### src/rtl/video_timing_gen.sv
// Video timing generator: walks a frame as a fixed sequence of timed phases,
// reads pixels from a synchronous frame memory, and emits Vsync/Hsync/DataEn
// with aligned RGB data and pixel coordinates.
//
// Ports:
//   clk        clock, everything on the rising edge
//   rst        synchronous active-high reset
//   Start      level request to generate frames
//   RdEn       frame-memory read strobe (high for every ACTIVE cycle)
//   RdAddr     frame-memory address, line*W + pixel; holds when idle
//   PixelIn    {R,G,B} returned by the RAM one cycle after RdEn
//   Vsync      frame envelope, 2-cycle lag behind the FSM
//   Hsync      line envelope, 2-cycle lag behind the FSM
//   DataEn     active pixel qualifier, 2-cycle lag behind the FSM
//   R, G, B    pixel data aligned with DataEn, zero outside it
//   PixelX/Y   coordinates of the pixel currently on R/G/B
//   FrameDone  one-cycle pulse on the cycle Vsync falls
module video_timing_gen #(
    parameter int unsigned W       = 48,
    parameter int unsigned H       = 36,
    parameter int unsigned VS_PRE  = 6,
    parameter int unsigned HS_PRE  = 5,
    parameter int unsigned HS_POST = 7,
    parameter int unsigned H_BLANK = 152,
    parameter int unsigned VS_POST = 6,
    parameter int unsigned V_GAP   = 80,
    parameter int unsigned AW      = 20
) (
    input  logic          clk,
    input  logic          rst,
    input  logic          Start,
    output logic          RdEn,
    output logic [AW-1:0] RdAddr,
    input  logic [23:0]   PixelIn,
    output logic          Vsync,
    output logic          Hsync,
    output logic          DataEn,
    output logic [7:0]    R,
    output logic [7:0]    G,
    output logic [7:0]    B,
    output logic [11:0]   PixelX,
    output logic [11:0]   PixelY,
    output logic          FrameDone
);

    localparam int unsigned CW = 16;
    localparam int unsigned XW = 12;

    typedef enum logic [2:0] {
        S_IDLE,
        S_VS_PRE,
        S_HS_PRE,
        S_ACTIVE,
        S_HS_POST,
        S_H_BLANK,
        S_VS_POST,
        S_V_GAP
    } state_t;

    state_t          state, state_nx;
    logic [CW-1:0]   cnt, cnt_nx;      // cycles left in the current phase, minus one
    logic [XW-1:0]   px, px_nx;        // pixel index within the active line
    logic [XW-1:0]   ln, ln_nx;        // line index within the frame
    logic [AW-1:0]   addr;             // next frame-memory address to read

    logic            vs_s1, hs_s1, de_s1;
    logic [XW-1:0]   x_s1, y_s1;

    // FSM and counter registers
    always_ff @(posedge clk) begin
        if (rst) begin
            state <= S_IDLE;
            cnt   <= '0;
            px    <= '0;
            ln    <= '0;
        end else begin
            state <= state_nx;
            cnt   <= cnt_nx;
            px    <= px_nx;
            ln    <= ln_nx;
        end
    end

    // Phase sequencing: each phase is loaded with its length minus one on entry
    always_comb begin
        state_nx = state;
        cnt_nx   = (cnt != '0) ? cnt - CW'(1) : cnt;
        px_nx    = '0;
        ln_nx    = ln;
        case (state)
            S_IDLE: begin
                if (Start) begin
                    state_nx = S_VS_PRE;
                    cnt_nx   = CW'(VS_PRE - 1);
                    ln_nx    = '0;
                end
            end
            S_VS_PRE: begin
                if (cnt == '0) begin
                    state_nx = S_HS_PRE;
                    cnt_nx   = CW'(HS_PRE - 1);
                end
            end
            S_HS_PRE: begin
                if (cnt == '0) begin
                    state_nx = S_ACTIVE;
                    cnt_nx   = CW'(W - 1);
                end
            end
            S_ACTIVE: begin
                px_nx = px + XW'(1);
                if (cnt == '0) begin
                    state_nx = S_HS_POST;
                    cnt_nx   = CW'(HS_POST - 1);
                    px_nx    = '0;
                end
            end
            S_HS_POST: begin
                if (cnt == '0) begin
                    if (ln == XW'(H - 1)) begin
                        state_nx = S_VS_POST;
                        cnt_nx   = CW'(VS_POST - 1);
                    end else begin
                        state_nx = S_H_BLANK;
                        cnt_nx   = CW'(H_BLANK - 1);
                    end
                end
            end
            S_H_BLANK: begin
                if (cnt == '0) begin
                    state_nx = S_HS_PRE;
                    cnt_nx   = CW'(HS_PRE - 1);
                    ln_nx    = ln + XW'(1);
                end
            end
            S_VS_POST: begin
                if (cnt == '0) begin
                    state_nx = S_V_GAP;
                    cnt_nx   = CW'(V_GAP - 1);
                end
            end
            S_V_GAP: begin
                if (cnt == '0) begin
                    if (Start) begin
                        state_nx = S_VS_PRE;
                        cnt_nx   = CW'(VS_PRE - 1);
                        ln_nx    = '0;
                    end else begin
                        state_nx = S_IDLE;
                    end
                end
            end
            default: begin
                state_nx = S_IDLE;
                cnt_nx   = '0;
            end
        endcase
    end

    // Read port and two-stage output pipeline; RdEn is built from the next
    // state so it coincides with the ACTIVE cycles and leads DataEn by two.
    always_ff @(posedge clk) begin
        if (rst) begin
            RdEn      <= 1'b0;
            RdAddr    <= '0;
            addr      <= '0;
            vs_s1     <= 1'b0;
            hs_s1     <= 1'b0;
            de_s1     <= 1'b0;
            x_s1      <= '0;
            y_s1      <= '0;
            Vsync     <= 1'b0;
            Hsync     <= 1'b0;
            DataEn    <= 1'b0;
            PixelX    <= '0;
            PixelY    <= '0;
            R         <= '0;
            G         <= '0;
            B         <= '0;
            FrameDone <= 1'b0;
        end else begin
            RdEn <= (state_nx == S_ACTIVE);
            // Lines are contiguous in memory, so a running address equals line*W + pixel
            if (state == S_IDLE || state == S_V_GAP) begin
                addr <= '0;
            end else if (state_nx == S_ACTIVE) begin
                RdAddr <= addr;
                addr   <= addr + AW'(1);
            end

            vs_s1 <= (state != S_IDLE) && (state != S_V_GAP);
            hs_s1 <= (state == S_HS_PRE) || (state == S_ACTIVE) || (state == S_HS_POST);
            de_s1 <= (state == S_ACTIVE);
            x_s1  <= (state == S_ACTIVE) ? px : '0;
            y_s1  <= (state == S_ACTIVE) ? ln : '0;

            Vsync  <= vs_s1;
            Hsync  <= hs_s1;
            DataEn <= de_s1;
            PixelX <= x_s1;
            PixelY <= y_s1;
            // RAM data for the stage-1 pixel arrives this cycle
            R <= de_s1 ? PixelIn[23:16] : '0;
            G <= de_s1 ? PixelIn[15:8]  : '0;
            B <= de_s1 ? PixelIn[7:0]   : '0;
            FrameDone <= Vsync & ~vs_s1;
        end
    end

endmodule
### config.mk
export PLATFORM = ihp-sg13g2
export DESIGN_NAME = video_timing_gen
export DESIGN_NICKNAME = d
export VERILOG_FILES = /design/src/rtl/video_timing_gen.sv
export SDC_FILE = /design/constraint.sdc
export NUM_CORES = 1
export LEC_CHECK = 0
export ABC_AREA = 1
export BUFFER_PORTS_ARGS = -buffer_cell sg13g2_buf_2
export CAP_MARGIN = 20
export CORE_MARGIN = 17
export CORE_UTILIZATION = 50
export CTS_CLUSTER_SIZE = 6
export DETAILED_ROUTE_END_ITERATION = 6
export PLACE_DENSITY = 0.73
export SLEW_MARGIN = 20
export SYNTH_ARGS = -nofsm -noshare
export SYNTH_HDL_FRONTEND = slang
export SYNTH_SLANG_ARGS = --single-unit
### constraint.sdc
create_clock -name clk -period 2.2 [get_ports clk]
set_clock_uncertainty 0.05 [all_clocks]
set_input_delay 0.11 -clock clk [delete_from_list [all_inputs] [get_ports clk]]
set_output_delay 0.11 -clock clk [all_outputs]
set_load 0.01 [all_outputs]
Yosys cells after proc, flatten, opt, wreduce, memory -nomap -nowiden
Cells that the tools add are included.
{"block": "totals", "reg_bits": 163, "word_cells": 82, "in_bits": 27, "out_inout_bits": 73}
{"block": "classes", "n_reduce_logical": 16, "add_sub_neg": 4, "n_mux": 24, "n_bitwise": 5, "eq_ne": 12}
{"op": "$mux W16", "count": 8}
{"op": "$pmux W16 S7", "count": 1}
{"op": "$mux W12", "count": 3}
{"op": "$pmux W12 S3", "count": 1}
{"op": "$add A12 B1 Y12 const B", "count": 2}
{"op": "$mux W3", "count": 7}
{"op": "$pmux W3 S7", "count": 1}
{"op": "$add A20 B1 Y20 const B", "count": 1}
{"op": "$logic_not A16 Y1", "count": 1}
{"op": "$reduce_bool A16 Y1", "count": 1}
{"op": "$sub A16 B1 Y16 const B", "count": 1}
{"op": "$eq A12 B6 Y1 const B", "count": 1}
{"op": "$eq A3 B3 Y1 const B", "count": 4}
{"op": "$eq A3 B2 Y1 const B", "count": 3}
{"op": "$mux W8", "count": 1}
{"op": "$reduce_or A2 Y1", "count": 4}
{"op": "$reduce_bool A3 Y1", "count": 2}
{"op": "$ne A2 B2 Y1 const B", "count": 2}
{"op": "$not A1 Y1", "count": 4}
{"op": "$eq A3 B1 Y1 const B", "count": 1}
{"op": "$logic_not A3 Y1", "count": 1}
{"op": "$logic_or A1 B1 Y1", "count": 3}
{"op": "$ne A3 B3 Y1 const B", "count": 1}
{"op": "$reduce_and A3 Y1", "count": 1}
{"op": "6 further kinds", "count": 6}

Logic depth before layout (Yosys ltp)
Gate-level depths: netlist of run 1.
{"block": "logic_depth", "word_depth": 6, "ltp_mapped": 20, "ltp_nobuf": 20}

Worst setup path before layout of run 1
No wires, ideal clock.
{"block": "synth_path", "path_kind": "register to register", "start": "register cnt[0]", "end": "register addr[13]", "path_slack_ns": 0.179, "t_arrival_ns": 1.851, "path_buffers": 2, "period_less_slack_ns": 2.021, "path_stages_with_launch": 17, "setup_time_ns": 0.119, "required_ns": 2.031, "cell_sequence": "dfrbpq_1 > nor2_2 > nand4_1 > nor3_2 > nand4_1 > nor3_2 > nand4_1 > nor2_2 > nand2_2 > a21oi_2 > nor2b_2 > buf_8 > nand2_2 > inv_8 > buf_16 > nor2_2 > nor2_2"}
{"block": "synth_between", "elab_chain_len": 4, "word_cells_on_any_way": 9, "cone_classes": "eq/ne: 1; mux: 7; reduce/logical: 1"}
{"element": "start: declaration", "line_no": "61", "text": "logic [CW-1:0] cnt, cnt_nx;"}
{"element": "start signal: assignment", "line_no": "78", "text": "cnt <= cnt_nx;"}
{"element": "$logic_not A16 Y1 *"}
{"element": "$mux W3, or another cell as far along", "line_no": "105", "text": "if (cnt == '0) begin"}
{"element": "$pmux W3 S7 *", "line_no": "90", "text": "case (state)"}
{"element": "$eq A3 B2 Y1 *", "line_no": "186", "text": "end else if (state_nx == S_ACTIVE) begin"}
{"element": "end signal: assignment", "line_no": "188", "text": "addr <= addr + AW'(1);"}
{"element": "end: declaration", "line_no": "64", "text": "logic [AW-1:0] addr;"}
Every way passes the cells marked *; elsewhere a longest branch is shown, timed or not.
A chain may end at the register's enable or synchronous reset.

Worst setup path after layout of run 1
{"block": "layout_path", "start": "register cnt[0]", "end": "register RdAddr[8]"}
{"block": "layout_between", "elab_chain_len": 5, "word_cells_on_any_way": 10, "cone_classes": "eq/ne: 1; mux: 7; reduce/logical: 2"}
{"element": "$logic_not A16 Y1 *"}
{"element": "$mux W3, or another cell as far along", "line_no": "105"}
{"element": "$pmux W3 S7 *", "line_no": "90"}
{"element": "$eq A3 B2 Y1 *", "line_no": "186"}
{"element": "$reduce_and A2 Y1 (no line) *"}
{"element": "end signal: assignment", "line_no": "187", "text": "RdAddr <= addr;"}
{"element": "end: declaration", "line_no": "33", "text": "output logic [AW-1:0] RdAddr,"}
Marked as above.

==> summary.txt, run 1 <==
Synth
  • Post-synth top cells: dfrbpq_1, nor2_1, nand2_1, inv_1, nor2b_1
  • Count leader, synth: dfrbpq_1
  • Yosys reg bits: 163
  • Syn Area/Cell: 17.7 sq um
  • Cell taking the most area after synthesis: dfrbpq_1
  • Top cell type's share of synthesized area: 62.1%
  • Post-synth top flop: dfrbpq_1
  • Yosys Warn Count: 1
  • Synth area leaders: dfrbpq_1, nor2b_1, nor2_1, nand2_1, nor2_2
  • Mapped Cells: 725
  • Syn Std Cell Area: 12900 sq um
  • Yosys cell types: 30
  • Sequential share of the synthesized area: 62.1%

Global routing
  • Global route overflow: 0
  • Global-route wire length before repair: 34.3 mm
  • Gr busiest metal: Metal2
  • GR Util Metal4: 0.0473%
  • Metal2 global-route usage: 20.8%
  • Total track usage: 7.85%
  • GRT Metal3 Usage: 11.6%
  • Largest net degree at the start of global routing: 17
  • Vias in the first global route: 5594
  • Number of antenna violations at the first check in global routing: 0

Power and ir drop
  • P per Cell Area: 582 nW/um^2
  • VDD IR-drop max: 9.16 mV
  • Reported leakage power: 569 nW

Route
  • Vias per cell: 4.77
  • Final routed DRC violation total: 0
  • Iteration-0 DRC Markers: 359
  • DRT antenna net count: 0
  • Routed wire length: 22.3 mm
  • Routed wire per std cell: 19.7 um
  • Number of vias in the routed layout: 5388
  • Initial DRT Pass Iterations: 4

Floorplanning
  • Area of the die: 37800 sq um
  • Rows: 41
  • Core region area: 24800 sq um
  • # IOs: 100
  • Chip Width: 194 um
  • Die Y: 194 um
  • Starting Density: 51.9%
  • Tap cells: 0

STA
  • Measured slew at the worst slew-check pin: 266 ps
  • Finish-stage setup viols: 0
  • Max-fanout violation count: 1
  • Slew margin rel.: 89.4%
  • RSZ-0062 raised after global routing: true
  • Crit share post-route: 99.4%
  • Max Slew Vio Count: 0
  • Final hold viol count: 0
  • Fin crit period: 2190 ps
  • Fmax achieved: 457 MHz

Critical path
  • R2R cell count: 19
  • Top Family by Delay on Critical Path: simple AND/OR/NAND/NOR gates
  • Crit Path Max Fanout: 8
  • Critical Path Source Type: flop
  • Worst Setup Path Type: reg2reg
  • Setup crit end kind: flop
  • Critical-path cell list: nor2_2 -> buf_1 -> nand3_1 -> nor3_2 -> nand3_1 -> nor3_2 -> nand3_1 -> nor3_2 -> nand3_1 -> buf_2 -> buf_2 -> nor2_1 -> a21oi_2 -> nor2b_2 -> buf_8 -> buf_8 -> nand3_1 -> nand2_2 -> nor2_2
  • CP required: 2400 ps
  • Critical path's slowest cell: dfrbpq_2
  • Most used cell, CP: nand3_1
  • CP max stage delay: 180 ps
  • Worst path depth: 19
  • Arrival time worst endpoint: 2380 ps
  • Crit path buf inv count: 5

Clock tree
  • Later-pin clock latency in the skew report: 370 ps
  • CTS tree: built
  • Clk sinks: 163
  • CTS root buffer: buf_8
  • H-tree Lvls: 5
  • Clk pin slew, worst setup/hold paths: 20 ps
  • Max clock buf depth: 3
  • Clock buffer count from CTS: 49

Placed design
  • GPL Wtd Cong: 0.470
  • I/O Buffers: 99
  • DPL Wire Length: 14.9 mm
  • Dpl cell area: 15000 sq um

Cells and area
  • # diodes: 0
  • Post-route cell area: 17700 sq um
  • Layout area overhead: 37.8%
  • Layout cell share with drive strength beyond 1: 23.8%
  • Layout fillers: 1094
  • Multi-input gate area: 4150 sq um
  • Nets: 1155
  • Layout Utilization: 71.5%
  • Seq. cell area: 7990 sq um

Status
  • Status: finished with violations
  • Failing checks: fanout limit

Hold path
  • HP Class: reg2reg
  • Hold Crit Depth: 1

Run
  • Max-cap violations: 0
[per-stage QoR]
step	instances	setup TNS (ps)	power (mW)	worst slack, ps	hold WS, ps
finish	1129	0	10.3	12.9	205
global route	1129	-3850	10.8	-142	193
CTS	1113	0	9.82	10.1	188
detailed placement	1015	-2450	6.33	-146	199
global placement	1014	0	6.30	76.4	199
floorplan	887	0	5.96	179	150
[cell type report]
class | count | share of cell area [%]
sequential | 163 | 45.1
multi-input combinational | 452 | 23.4
timing repair buffer | 219 | 13.6
clock buffer | 49 | 8.49
tie | 163 | 6.68
inverter | 80 | 2.65
clock inverter | 3 | 0.0922
[timing repair]
action	in CTS	in global routing
hold endpoints to repair	29	0
hold buffers	26	0
setup buffers	23	18
pin swaps	10	22
resized for setup	26	57
endpoints found under the setup margin	25	56
[power by group]
| group | switching (mW) | internal (mW) | total (mW) |
|---|---|---|---|
| logic | 1.35 | 1.41 | 2.76 |
| registers | 0.101 | 4.35 | 4.45 |
| clock network | 0.952 | 2.16 | 3.11 |
| total | 2.40 | 7.92 | 10.3 |
[registers in the layout (all words and copies together), names as in the netlist, 8 cells and up]
name and cells:
PixelX 12, B 8, G 8, ln 12, PixelY 12, cnt 16, RdAddr 20, addr 20
R 8, x_s1 12, px 12, y_s1 12
[logic make-up after synthesis]
group | synth area share (%)
flip-flops | 62.1
AND/OR/NAND/NOR | 26.1
buffers and inverters | 6.75
AO/OA/AOI/OAI | 3.60
XOR/XNOR | 1.35
other | 0.0564
[layout by cell type, fill, tap and decap left out, types with 2 or more instances in the layout]
cell type	instances
xnor2_1	11
buf_8	49
nand2_2	13
nand2b_1	3
nor2b_1	69
a21oi_1	32
buf_16	19
nand3_1	47
dlygate4sd3_1	26
nand4_1	3
buf_2	107
inv_8	2
nor2_1	82
dfrbpq_1	161
inv_2	2
buf_1	66
nand2_1	74
tiehi	163
nor3_1	25
nor4_1	4
inv_1	78
o21ai_1	11
nor3_2	8
dfrbpq_2	2
a21oi_2	6
nor2b_2	6
nor2_2	51
and2_1	2
[path summary, 6_finish.rpt]
| kind | startpoint | end | slack [ps] |
|---|---|---|---|
| worst max register to register | cnt[0] | RdAddr[8] | 10 |
| worst min register to register | y_s1[1] | PixelY[1] | 210 |
| worst max-delay path | cnt[0] | RdAddr[8] | 10 |
| worst min-delay path | y_s1[1] | PixelY[1] | 210 |
[per-layer routing]
| metal | vias to the layer above | wire, um | part of all wire, % |
|---|---|---|---|
| Metal5 | - | 0 | 0 |
| Metal4 | 0 | 423 | 1.9 |
| Metal3 | 68 | 9150 | 41 |
| Metal2 | 2272 | 12700 | 57 |
| Metal1 | 3048 | - | - |
Note: power is estimated with default switching activity, not from simulation.
==> run 2, diff against run 1 <==
--- a/config.mk
+++ b/config.mk
@@ -13,4 +13,5 @@
 export CTS_CLUSTER_SIZE = 6
 export DETAILED_ROUTE_END_ITERATION = 6
+export HOLD_SLACK_MARGIN = 0.03
 export PLACE_DENSITY = 0.73
 export SLEW_MARGIN = 20
==> constraint.sdc (replaced) <==
create_clock -name clk -period 2.2 [get_ports clk]
set_clock_uncertainty 0.05 [all_clocks]
set_input_delay 0.44 -clock clk [delete_from_list [all_inputs] [get_ports clk]]
set_output_delay 0.44 -clock clk [all_outputs]
set_load 0.01 [all_outputs]
==> summary.txt, run 2 (synthesis results as in run 1) <==
Floorplanning
  • Starting Density: 51.9% (unchanged)
  • Rows: 41 (unchanged)
  • Chip Width: 194 um (unchanged)
  • Tap cells: 0 (unchanged)
  • Die Y: 194 um (unchanged)
  • Area of the die: 37800 sq um (unchanged)
  • # IOs: 100 (unchanged)
  • Core region area: 24800 sq um (unchanged)

Cells and area
  • Commonest cells after routing, fill and taps aside: tiehi, dfrbpq_1, buf_2, nor2_1, inv_1 (unchanged)
  • Biggest regs: RdAddr: 20 flops, addr: 20 flops, cnt: 16 flops (unchanged)
  • Commonest non-fill, non-tap cell in the layout: tiehi (unchanged)
  • Layout cell share with drive strength beyond 1: 23.7% (was 23.8%)
  • Multi-input gate area: 4140 sq um (was 4150 sq um)
  • Layout area overhead: 34.4% (was 37.8%)
  • Nets: 1137 (was 1155)
  • Seq. cell area: 7990 sq um (about the same)
  • Layout fillers: 1153 (was 1094)
  • Layout Utilization: 69.8% (was 71.5%)
  • # diodes: 0 (unchanged)
  • Non-filler cells in the finished layout: 1111 (was 1129)

Route
  • DRT antenna net count: 0 (unchanged)
  • Routed wire per std cell: 19.4 um (was 19.7 um)
  • Initial DRT Pass Iterations: 6 (was 4)
  • Vias per cell: 4.71 (was 4.77)
  • Number of vias in the routed layout: 5233 (was 5388)
  • Iteration-0 DRC Markers: 268 (was 359)
  • Routed wire length: 21.5 mm (was 22.3 mm)
  • Final routed DRC violation total: 0 (unchanged)

Power and ir drop
  • Pint: 7.79 mW (was 7.92 mW)
  • Reported leakage power: 584 nW (was 569 nW)
  • Sw Share: 23.5% (was 23.3%)
  • Combinational power share: 25.9% (was 26.7%)
  • Part of the power in registers: 43.7% (was 43.1%)
  • Clk pwr share: 30.4% (was 30.1%)
  • Switching pwr: 2.39 mW (was 2.40 mW)
  • VDD IR-drop max: 8.41 mV (was 9.16 mV)
  • P per Cell Area: 589 nW/um^2 (was 582 nW/um^2)

Critical path
  • Worst Setup Path Type: reg2reg (unchanged)
  • Top Family by Delay on Critical Path: buffers and inverters (was simple AND/OR/NAND/NOR gates)
  • Setup crit end kind: flop (unchanged)
  • Critical Path Source Type: flop (unchanged)
  • Arrival time worst endpoint: 2460 ps (was 2380 ps)
  • Most used cell, CP: buf_1 (was nand3_1)
  • Crit path buf inv count: 19 (was 5)
  • Critical path's slowest cell: dfrbpq_2 (unchanged)
  • Crit Path Max Fanout: 4 (was 8)
  • CP required: 2390 ps (was 2400 ps)
  • CP max stage delay: 190 ps (was 180 ps)
  • R2r setup slk: -60 ps (was 10 ps)

Placed design
  • DPL Wire Length: 15.3 mm (was 14.9 mm)
  • Placed Cells: 1015 (unchanged)
  • Worst slack, placed: -17.4 ps (was -146 ps)
  • I/O Buffers: 99 (unchanged)
  • GPL Wtd Cong: 0.469 (was 0.470)

STA
  • Fmax achieved: 442 MHz (was 457 MHz)
  • Fin crit period: 2260 ps (was 2190 ps)
  • Setup slack after layout: -62.5 ps (was 12.9 ps)
  • Max-fanout violation count: 1 (unchanged)
  • Final hold viol count: 0 (unchanged)
  • Finish-stage setup viols: 7 (was 0)
  • Max Slew Vio Count: 0 (unchanged)
  • Crit share post-route: 103% (was 99.4%)
  • Slew margin rel.: 90.3% (was 89.4%)
  • WHS: 174 ps (was 205 ps)
  • Measured slew at the worst slew-check pin: 243 ps (was 266 ps)
  • RSZ-0062 raised after global routing: true (unchanged)

Clock tree
  • Clk sinks: 163 (unchanged)
  • CTS root buffer: buf_8 (unchanged)
  • Clk pin slew, worst setup/hold paths: 20 ps (about the same)
  • Later-pin clock latency in the skew report: 370 ps (about the same)
  • Hold Buf Count CTS: 0 (was 26)
  • Max clock buf depth: 3 (unchanged)
  • Clock buffer count from CTS: 49 (unchanged)
  • CTS tree: built (unchanged)
  • H-tree Lvls: 5 (unchanged)

Global routing
  • Vias in the first global route: 5267 (was 5594)
  • Global route overflow: 0 (unchanged)
  • Number of antenna violations at the first check in global routing: 0 (unchanged)
  • Total track usage: 7.32% (was 7.85%)
  • Global-route wire length before repair: 32.5 mm (was 34.3 mm)
  • Largest net degree at the start of global routing: 17 (unchanged)

Status
  • Status: finished with violations (unchanged)
  • Failing checks: fanout limit, setup timing (was fanout limit)

Hold path
  • HP Class: in2reg (was reg2reg)

Run
  • Max-cap violations: 0 (unchanged)
-- run 2: cell types whose count changed in the layout (fill, tap and decap cells not counted), sizes merged --
cell,previous run,this run
dlygate4sd3,26,0
buf,242,250
-- run 2: repair_timing --
| action | CTS | global route |
|---|---|---|
| endpoints found under the hold margin | 0 | 0 |
| gates resized for setup | 1 | 68 |
| setup endpoints to repair | 10 | 47 |
| setup buffers | 1 | 45 |
| pin swaps | 0 | 23 |
-- run 2: per-stage QoR --
stage | cell area [sq um] | power (mW) | TNS [ps]
after floorplan | 14000 | 5.96 | 0
after global placement | 15000 | 6.25 | 0
after detailed placement | 15000 | 6.28 | -32.8
after CTS | 16500 | 9.41 | 0
after global routing | 17300 | 10.6 | -7980
final | 17300 | 10.2 | -136
-- run 2: worst paths after layout --
check	start	end	depth (start not counted)
min reg2reg	y_s1[0]	PixelY[0]	1
min	PixelIn[14]	G[6]	2
max reg2reg	cnt[0]	cnt[8]	25
max	cnt[0]	cnt[8]	25
-- run 2: area by class of cell --
cell class                      count  share of cell area, %
Inverter                           80                   2.68
Clock buffer                       49                   8.70
Multi-Input combinational cell    452                   23.9
Tie cell                          163                   6.84
Clock inverter                      3                 0.0945
Sequential cell                   163                   46.2
Timing Repair Buffer              201                   11.5
-- run 2: power by group through the flow --
stage          registers [mW]  logic, mW  clock network (mW)
2_1_floorplan            4.47       1.49                   0
3_3_place_gp             4.47       1.78                   0
3_5_place_dp             4.48       1.80                   0
4_1_cts                  4.44       1.82                3.14
5_1_grt                  4.46       2.89                3.28
6_report                 4.45       2.64                3.10
-- run 2: routing by layer --
metal   share of wire, %  track usage (%)  up-vias  routed length, um
Metal5                 0                0        -                  0
Metal4               1.7                0        0                360
Metal3                41             11.2       66               8800
Metal2                57             18.9     2158              12300
Metal1                 -                -     3009                  -
